### config.mk
export PLATFORM = ihp-sg13g2
export DESIGN_NAME = irq_enc_16x4_flat
export DESIGN_NICKNAME = d
export VERILOG_FILES = /design/src/rtl/irq_enc_16x4_pkg.sv /design/src/rtl/irq_enc_16x4_if.sv /design/src/rtl/irq_enc_16x4_prio_enc.sv /design/src/rtl/irq_enc_16x4.sv /design/src/flat_wrapper.sv
export SDC_FILE = /design/constraint.sdc
export NUM_CORES = 1
export LEC_CHECK = 0
export ABC_AREA = 1
export ABC_CLOCK_PERIOD_IN_PS = 2000
export BUFFER_PORTS_ARGS = -buffer_cell sg13g2_buf_2
export CELL_PAD_IN_SITES_DETAIL_PLACEMENT = 1
export CELL_PAD_IN_SITES_GLOBAL_PLACEMENT = 1
export CORE_UTILIZATION = 40
export CTS_CLUSTER_SIZE = 6
export DETAILED_ROUTE_END_ITERATION = 6
export PLACE_DENSITY_LB_ADDON = 0.1
export SETUP_SLACK_MARGIN = 0.15
export SLEW_MARGIN = 10
export SYNTH_ARGS = -nofsm -noshare
export SYNTH_HDL_FRONTEND = slang
export SYNTH_SLANG_ARGS = --single-unit
### constraint.sdc
create_clock -name clk -period 2 [get_ports clk]
set_input_delay 0.2 -clock clk [delete_from_list [all_inputs] [get_ports clk]]
set_output_delay 0.2 -clock clk [all_outputs]
set_load 0.05 [all_outputs]
### src/rtl/irq_enc_16x4_pkg.sv
`default_nettype none
// +----------------------------------------------------------------------+
// | irq_enc_16x4_pkg                                                      |
// | Shared defaults, state encoding and the one-hot helper used by the    |
// | 16-to-4 sequential priority encoder.                                  |
// | Revision: 1.0                                                         |
// +----------------------------------------------------------------------+
package irq_enc_16x4_pkg;

  localparam int c_N         = 16;  // request lines
  localparam int c_W         = 4;   // index width, clog2(c_N)
  localparam int c_PRIO_HIGH = 1;   // 1: highest index wins

  typedef enum logic [0:0] {
    IDLE    = 1'b0,
    PRESENT = 1'b1
  } state_t;

  // Expand an index into the mask of the single line it names.
  function automatic logic [c_N-1:0] onehot(input logic [c_W-1:0] idx);
    logic [c_N-1:0] v;
    v      = '0;
    v[idx] = 1'b1;
    return v;
  endfunction

endpackage
`default_nettype wire

### src/rtl/irq_enc_16x4_if.sv
`default_nettype none
// +----------------------------------------------------------------------+
// | irq_enc_16x4_if                                                       |
// | Valid/ready grant channel carrying the encoded request index.         |
// |   out       : encoded index (master -> slave)                         |
// |   out_valid : out holds a valid index (master -> slave)               |
// |   out_ready : consumer accepts out this cycle (slave -> master)       |
// | Revision: 1.0                                                         |
// +----------------------------------------------------------------------+
interface irq_enc_16x4_if
  import irq_enc_16x4_pkg::*;
#(
  parameter int W = c_W
);

  logic [W-1:0] out;
  logic         out_valid;
  logic         out_ready;

  modport master (
    output out,
    output out_valid,
    input  out_ready
  );

  modport slave (
    input  out,
    input  out_valid,
    output out_ready
  );

endinterface
`default_nettype wire

### src/rtl/irq_enc_16x4_prio_enc.sv
`default_nettype none
// +----------------------------------------------------------------------+
// | irq_enc_16x4_prio_enc                                                 |
// | Combinational priority encoder.                                       |
// |   vector : N-bit request vector (in)                                  |
// |   idx    : index of the winning set bit, 0 when none (out)            |
// |   any    : at least one bit of vector is set (out)                    |
// | Revision: 1.0                                                         |
// +----------------------------------------------------------------------+
module irq_enc_16x4_prio_enc
  import irq_enc_16x4_pkg::*;
#(
  parameter int N         = c_N,
  parameter int W         = c_W,
  parameter int PRIO_HIGH = c_PRIO_HIGH
) (
  input  logic [N-1:0] vector,
  output logic [W-1:0] idx,
  output logic         any
);

  // The scan runs towards the winning end so the last hit overwrites idx.
  always_comb begin
    idx = '0;
    any = |vector;
    if (PRIO_HIGH != 0) begin
      for (int k = 0; k < N; k++) begin
        if (vector[k]) idx = W'(k);
      end
    end else begin
      for (int k = N - 1; k >= 0; k--) begin
        if (vector[k]) idx = W'(k);
      end
    end
  end

endmodule
`default_nettype wire

### src/rtl/irq_enc_16x4.sv
`default_nettype none
// +----------------------------------------------------------------------+
// | irq_enc_16x4                                                          |
// | Sequential 16-to-4 priority encoder: request pulses are collected in  |
// | a pending register and the winning index is offered on a valid/ready |
// | channel; the accepted bit is retired.                                 |
// |   clk      : rising-edge clock                                        |
// |   rst      : synchronous active-high reset                            |
// |   en       : gates request capture and new grants                     |
// |   in       : N request pulse lines                                    |
// |   bus      : grant channel (out / out_valid / out_ready)              |
// |   pending  : registered pending-request vector                        |
// |   overflow : sticky, a request pulse hit an already pending line      |
// | Revision: 1.0                                                         |
// +----------------------------------------------------------------------+
module irq_enc_16x4
  import irq_enc_16x4_pkg::*;
#(
  parameter int N         = c_N,
  parameter int W         = c_W,
  parameter int PRIO_HIGH = c_PRIO_HIGH
) (
  input  logic           clk,
  input  logic           rst,
  input  logic           en,
  input  logic [N-1:0]   in,
  irq_enc_16x4_if.master bus,
  output logic [N-1:0]   pending,
  output logic           overflow
);

  state_t         r_state;
  logic [N-1:0]   r_pending;
  logic [W-1:0]   r_out;
  logic           r_valid;
  logic           r_overflow;

  logic           w_accept;
  logic [N-1:0]   w_clr;
  logic [N-1:0]   w_rem;
  logic [N-1:0]   w_set;
  logic [W-1:0]   w_idx_pend;
  logic           w_any_pend;
  logic [W-1:0]   w_idx_rem;
  logic           w_any_rem;

  assign w_accept = r_valid & bus.out_ready;
  assign w_clr    = w_accept ? onehot(r_out) : '0;
  // rem deliberately excludes same-cycle requests; they are seen next load.
  assign w_rem    = r_pending & ~w_clr;
  assign w_set    = en ? in : '0;

  irq_enc_16x4_prio_enc #(
    .N         (N),
    .W         (W),
    .PRIO_HIGH (PRIO_HIGH)
  ) u_enc_pend (
    .vector (r_pending),
    .idx    (w_idx_pend),
    .any    (w_any_pend)
  );

  irq_enc_16x4_prio_enc #(
    .N         (N),
    .W         (W),
    .PRIO_HIGH (PRIO_HIGH)
  ) u_enc_rem (
    .vector (w_rem),
    .idx    (w_idx_rem),
    .any    (w_any_rem)
  );

  always_ff @(posedge clk) begin
    if (rst) begin
      r_state    <= IDLE;
      r_pending  <= '0;
      r_out      <= '0;
      r_valid    <= 1'b0;
      r_overflow <= 1'b0;
    end else begin
      // Set wins over clear: a pulse on the line being retired re-pends it.
      r_pending <= w_rem | w_set;
      if (|(w_set & w_rem)) r_overflow <= 1'b1;

      case (r_state)
        IDLE: begin
          if (en && w_any_pend) begin
            r_out   <= w_idx_pend;
            r_valid <= 1'b1;
            r_state <= PRESENT;
          end
        end
        PRESENT: begin
          // Held index is never preempted; only an accept moves it on.
          if (w_accept) begin
            if (en && w_any_rem) begin
              r_out <= w_idx_rem;
            end else begin
              r_valid <= 1'b0;
              r_state <= IDLE;
            end
          end
        end
        default: begin
          r_valid <= 1'b0;
          r_state <= IDLE;
        end
      endcase
    end
  end

  assign bus.out       = r_out;
  assign bus.out_valid = r_valid;
  assign pending       = r_pending;
  assign overflow      = r_overflow;

endmodule
`default_nettype wire

### src/flat_wrapper.sv
// flat-port wrapper written by rule: the top's interface ports become plain ports
module irq_enc_16x4_flat import irq_enc_16x4_pkg::*;
#(
  parameter int N         = c_N,
  parameter int W         = c_W,
  parameter int PRIO_HIGH = c_PRIO_HIGH
)
  (clk, rst, en, in, pending, overflow, bus_out, bus_out_valid, bus_out_ready);
  irq_enc_16x4_if #(.W(W)) bus_i ();
  input  logic clk;
  input  logic rst;
  input  logic en;
  input  logic [N-1:0] in;
  output logic [N-1:0] pending;
  output logic overflow;
  output wire logic [$bits(bus_i.out)-1:0] bus_out;
  output wire logic [$bits(bus_i.out_valid)-1:0] bus_out_valid;
  input wire logic [$bits(bus_i.out_ready)-1:0] bus_out_ready;
  assign bus_out = bus_i.out;
  assign bus_out_valid = bus_i.out_valid;
  assign bus_i.out_ready = bus_out_ready;
  irq_enc_16x4 #(.N(N), .W(W), .PRIO_HIGH(PRIO_HIGH)) u_core (.clk(clk), .rst(rst), .en(en), .in(in), .bus(bus_i), .pending(pending), .overflow(overflow));
endmodule
Yosys cells after proc, flatten, opt, wreduce, memory -nomap -nowiden
Index checks and enable logic that the tools add are counted.

Bitwise operators: 6. Eq/ne operators: 4. Reduce and logical (&&, ||, !) cells: 8. Shift-type cells: 0. $mul: 0. Mux-type cells: 46. $lt $le $gt $ge: 2. Div/mod/pow operators: 0. $add $sub $neg: 0.

Operator list (count): $mux W4 (31); $reduce_or A16 Y1 (3); $and A16 B16 Y16 (2); $mux W16 (2); $not A16 Y16 (1); $or A16 B16 Y16 (1); $mux W1 (9); $pmux W4 S2 (1); $ne A2 B2 Y1 const B (3); $reduce_and A3 Y1 (2); $lt A4 B5 Y1 const B (1); $demux W1 S4 (1); $ge A4 B1 Y1 const B (1); $pmux W1 S2 (2); $logic_and A1 B1 Y1 (3); $ne A2 B1 Y1 const B (1); $and A1 B1 Y1 (1); $not A1 Y1 (1).

Output and inout bits: 22. Bits in latches: 0. Logic and storage cells: 71. ROM bits: 0. Memory bits (writable): 0. Memories kept: 0. Bits in registers: 23.

Logic depth before layout (Yosys ltp)
Depth in word-level cells: 25. Depth in mapped cells: 20. Mapped depth without buffers: 20.

Cells and area by module
A second synthesis with hierarchy kept.

Cells, all modules: 291. Area total of the unflattened synthesis: 3307.7 µm².

By module, submodules not included: irq_enc_16x4 (area each 2556.5 µm², cells each 203, sequential area each 1126.7 µm², times used 1); irq_enc_16x4_prio_enc (area each 375.6 µm², cells each 44, sequential area each 0.0 µm², times used 2).

Worst setup path before layout
No wires, ideal clock.

Path type: flip-flop to flip-flop. Start: reg u_core.r_valid, in the netlist u_core.bus.out_valid. End: reg u_core.r_out[2], in the netlist u_core.bus.out[2]. Cell stages (with the launch flop): 14. Setup time: 124 ps. Data arrival time: 1485 ps. Setup slack: 392 ps. Clock period less this slack: 1608 ps. Cell sequence: dfrbpq_1 > nand2_2 > nor2b_2 > nand2_2 > o21ai_1 > nand2_2 > nor2_2 > nand4_1 > o21ai_1 > o21ai_1 > nand2_2 > inv_2 > a21o_1 > a21oi_1.

Cells in the longest elaborated chain, start to end: 20. Elaborated cells on any way between the ends: 25.

RTL lines: from (decl) (line irq_enc_16x4.sv:35) `logic r_valid;`; from (signal assigned) (line irq_enc_16x4.sv:78) `r_valid <= 1'b0;`; from (signal assigned) (line irq_enc_16x4.sv:89) `r_valid <= 1'b1;`; from (signal assigned) (line irq_enc_16x4.sv:99) `r_valid <= 1'b0;`; $and A1 B1 Y1 (*) (line irq_enc_16x4.sv:47) `assign w_accept = r_valid & bus.out_ready;`; $mux W16 (line irq_enc_16x4.sv:48) `assign w_clr = w_accept ? onehot(r_out) : '0;`; $not A16 Y16 (line irq_enc_16x4.sv:50) `assign w_rem = r_pending & ~w_clr;`; $and A16 B16 Y16 (line irq_enc_16x4.sv:50); $mux W4 (13 in a row) (line irq_enc_16x4_prio_enc.sv:28) `if (vector[k]) idx = W'(k);`; $mux W4 (line irq_enc_16x4.sv:96) `if (en && w_any_rem) begin`; $mux W4 (line irq_enc_16x4.sv:95) `if (w_accept) begin`; $pmux W4 S2 (line irq_enc_16x4.sv:85) `case (r_state)`; to (signal assigned) (line irq_enc_16x4.sv:88) `r_out <= w_idx_pend;`; to (signal assigned) (line irq_enc_16x4.sv:97) `r_out <= w_idx_rem;`; to (decl) (line irq_enc_16x4.sv:34) `logic [W-1:0] r_out;`.

Mark *: on every way between the ends. The rest lies on a longest branch, timed or not. The select of a mux whose other input is x is not followed. A chain may end at the register's enable or synchronous reset.

Worst setup path in the final report
Start: reg u_core.r_valid, in the netlist u_core.bus.out_valid. End: reg u_core.r_out[0], in the netlist u_core.bus.out[0].

Cells in the longest elaborated chain, start to end: 22. Elaborated cells on any way between the ends: 27.

RTL lines (line): $and A1 B1 Y1 (*) (irq_enc_16x4.sv:47); $mux W16 (irq_enc_16x4.sv:48); $not A16 Y16 (irq_enc_16x4.sv:50); $and A16 B16 Y16 (irq_enc_16x4.sv:50); $mux W1 (irq_enc_16x4_prio_enc.sv:28); $mux W4 (14 in a row) (irq_enc_16x4_prio_enc.sv:28); $mux W4 (irq_enc_16x4.sv:96); $mux W4 (irq_enc_16x4.sv:95); $pmux W4 S2 (irq_enc_16x4.sv:85).

Marks and branches as above.

==> impl.org <==
** Outcome
- The flow ran to the end, and the final reports show no timing, DRC or antenna violations.

** Floorplanning
- For this design the top-level I/O count stands at 42.
- The floorplan has 21 rows.
- From bottom edge to top edge, the die measures between 100 and 150 µm.
- The die is 119 µm wide.
- Tapcells :: 0
- Floorplan die area :: approximately 14000 µm²
- After floorplanning, the core was sized to cover ~6600 µm².
- The initial utilization of the core area, before any placement, comes to a little over two fifths.

** Synthesis
- Most repeated cell in the gate-level netlist after synthesis :: sg13g2_nand2_1
- Sequential cells were found to cover between 30% and 40% of the synthesized design area.
- Number of different library cells in the post-synthesis netlist :: 23
- In the synthesized netlist the dominant register cell turns out to be sg13g2_dfrbpq_1.
- Synthesized instance count :: roughly 240
- For this run, the number of Yosys warnings is 1.
- Netlist area before placement :: roughly 2800 µm²
- The synthesized design spends more area on one cell type than any other, namely sg13g2_dfrbpq_1.
- Syn Area/Cell :: 12.0 µm²
- Yosys attributes the largest share of cell area to sg13g2_dfrbpq_1 (40%), sg13g2_a21oi_1 (12%), sg13g2_nand2_1 (11%).
- In the synthesized netlist, the cells that appear most often are sg13g2_nand2_1 (43), sg13g2_inv_1 (40), sg13g2_a21oi_1 (39), sg13g2_nor2_1 (35), sg13g2_dfrbpq_1 (23).
- Post-synthesis sequential element count :: 23
- Fraction of synthesized cell area taken by the top area cell type :: 39.7%

** Cells and area
- The post-route netlist has between 20 and 25% of its cells at a drive strength greater than 1.
- Final-stage net count :: between 300 and 400
- ANT cells :: 0
- For this run, the share of the core covered by cells in the final layout is 53.4%.
- Area Overhead vs Synth :: 24.7%
- Cell Count, Final, Fillers Out :: around 320
- Post-Layout Inst Area :: between 3000 and 4000 µm²

** Worst hold path
- Along the worst hold path, the cell count comes to 2.
- The tightest min-delay check is of the in -> reg type.
- Hold Crit Start :: rst
- Worst Hold Endpoint :: u_core.bus.out[0]

** Clocking
- Clock-pin slew on the worst setup and hold paths :: 0.04 ns
- Clock tree from TritonCTS :: built
- Clock latency on the worst-skew pair, taken at its later pin, is between 0.15 and 0.2 ns.
- In this run the deepest clock path goes through 2 buffers.
- H-tree lvl count :: 2
- In this run, CTS created clock tree buffers numbering 5.
- Total of hold buffers inserted after clock tree synthesis :: 0
- Root Driver :: sg13g2_buf_4
- Clock sink total :: 23

** Timing
- The number of max-fanout violations in the final report was 0.
- Relative slew slack :: about nine tenths
- Max frequency :: 589 MHz
- Setup repair after global routing left no endpoint under its margin.
- The number of hold-slack violations in the final timing report was 0.
- Setup violations remaining at the end of the flow were counted as 0.
- Dividing the final minimum period by the clock period gives between 80% and 90%.
- Max-slew violation count :: 0
- Sum Neg Setup Slack :: 0 ns
- Transition time at the pin with the least slew margin :: roughly 0.26 ns
- Worst hold slack :: 0.197 ns
- Setup slack on the critical path of the routed design comes to approximately 0.3 ns.
- Fin crit period :: roughly 1.7 ns
- The clock arrives with about 0.0066 ns of skew.

** Global route
- Grt ovf :: 0
- Number of global-route vias before repair :: 1813
- Entering global routing, the biggest net connects 9 pins.
- The number of antenna violations at the first check in global routing came to 0.
- Global-route usage over all layers :: ~7.2%
- Wire length of the first global-routing pass :: approximately 11000 µm

** Setup path
- FF-to-FF Start :: u_core.bus.out_valid
- In this design, the stage delay of the slowest critical-path cell is 0.21 ns.
- The worst register-to-register path has a setup slack of between 0.3 and 0.4 ns.
- Worst r2r path cells :: 13
- Arrival time at the worst endpoint :: 1.77 ns
- Endpoint kind of the worst setup timing path :: flip-flop
- The number of buffers and inverters on the critical path is 2.
- Critical path's top delay family :: simple AND/OR/NAND/NOR gates
- Worst setup path class :: reg -> reg
- Startpoint class of the critical path :: flip-flop
- For this design, the slowest cell found on the critical path is sg13g2_dfrbpq_1.
- Walking the worst path, the cells encountered are nand2_2, nor2b_2, nand2_2, buf_1, o21ai_1, and2_1, nand4_1, o21ai_1, o21ai_1, nand2_2, buf_1, nand2_1, a21oi_1.
- For the worst setup path, the data required time is around 2.1 ns.
- End of the worst register-to-register path :: u_core.bus.out[0]
- Maximum fanout along the worst path :: 5

** Place
- Once placement finished, the instance area stood at 3350 µm².
- Setup slack at placement :: 0.156 ns
- Detailed placement finished with a half-perimeter wire length of 5930 µm.
- Once placement completed, the tool counted placed cells totaling 300.
- Gp weighted congestion :: 0.501
- During placement, the flow inserted port buffers numbering about 40.

** Job
- Maximum Capacitance Violations :: 0

** Route
- Average detailed-routed wire length per instance :: 22.9 µm
- In this run, the number of DRC markers left after iteration 0 of detailed routing was between 90 and 100.
- Per-cell via count in the routed design :: 5.45
- After detailed routing, the number of remaining DRC violations is 0.
- ANT nets after route :: 0
- Total detailed-routing wirelength :: between 7000 and 8000 µm
- Detailed-route via count :: 1721
- Number of iterations in the first detailed-routing pass :: 4

** Pwr
- Dividing total power by cell area gives a power density of around 340 nW/µm².
- Power comes to between 1 and 1.5 mW.
- Summed over all cells, the static leakage comes to 172 nW.
- Worst supply voltage drop on vdd :: roughly 0.0024 V
==> flip-flops by register name, indices dropped and copies added, names as in the netlist <==
| name | flops |
|---|---|
| u_core.bus.out | 4 |
| u_core.bus.out_valid | 1 |
| u_core.overflow | 1 |
| u_core.pending | 16 |
| u_core.r_state | 1 |
==> per-layer routing <==
metal,vias up,global-route usage (%),wire length (µm)
Metal4,0,0,183
Metal3,24,11.8,3280
Metal1,912,-,-
Metal2,785,17.9,3760
Metal5,-,0,0
==> cell usage in the layout, fill, tap and decap left out, types with 3 or more instances in the layout <==
| cell | netlist | routed |
|---|---|---|
| sg13g2_buf_1 | 3 | 15 |
| sg13g2_a21oi_2 | 0 | 3 |
| sg13g2_inv_2 | 2 | 4 |
| sg13g2_buf_2 | 0 | 42 |
| sg13g2_nor2_1 | 35 | 31 |
| sg13g2_nor2_2 | 1 | 5 |
| sg13g2_nand2_1 | 43 | 43 |
| sg13g2_dfrbpq_1 | 23 | 23 |
| sg13g2_inv_1 | 40 | 39 |
| sg13g2_buf_4 | 0 | 5 |
| sg13g2_nor4_1 | 6 | 6 |
| sg13g2_nand3_1 | 9 | 9 |
| sg13g2_o21ai_1 | 13 | 13 |
| sg13g2_tiehi | 1 | 23 |
| sg13g2_a21oi_1 | 39 | 36 |
| sg13g2_a21o_1 | 3 | 3 |
| sg13g2_nand2_2 | 4 | 4 |
==> power breakdown <==
part / switching (mW) / internal, mW
clock: 0.105 / 0.0938
sequential: 0.0249 / 0.667
combinational: 0.202 / 0.0937
==> area by class of cell <==
cell class | instances | area [µm²]
Clock buffer | 5 | 72.6
Fill cell | 527 | 3090
Timing Repair Buffer | 57 | 490
Clock inverter | 1 | 5.44
Tie cell | 23 | 167
Sequential cell | 23 | 1130
Inverter | 42 | 236
Multi-Input combinational cell | 165 | 1440
==> what timing repair did <==
item                                    in CTS  in global routing
setup buffers                                0                 10
endpoints found under the setup margin       0                  4
gates resized for setup                      0                 10
==> kinds of logic after synthesis <==
group	count (synthesis)	synth area share (%)
DFF	23	39.7
and+or+nand+nor	110	31.5
other	1	0.256
AOI/OAI and AO/OA	55	18.0
buffers and inverters	47	10.6
==> worst max path at each step <==
| stage | end | slack [ns] | cells past startpoint | startpoint |
|---|---|---|---|---|
| after floorplan | u_core.bus.out[2] | 0.39 | 13 | u_core.bus.out_valid |
| after global placement | u_core.bus.out[1] | 0.18 | 13 | bus_out_ready |
| after detailed placement | u_core.bus.out[1] | 0.16 | 13 | bus_out_ready |
| after CTS | u_core.bus.out[1] | 0.19 | 12 | u_core.bus.out_valid |
| after global routing | u_core.bus.out[1] | 0.13 | 13 | u_core.bus.out_valid |
| final | u_core.bus.out[0] | 0.30 | 13 | u_core.bus.out_valid |
No activity file was read; power rests on OpenSTA's default activity.
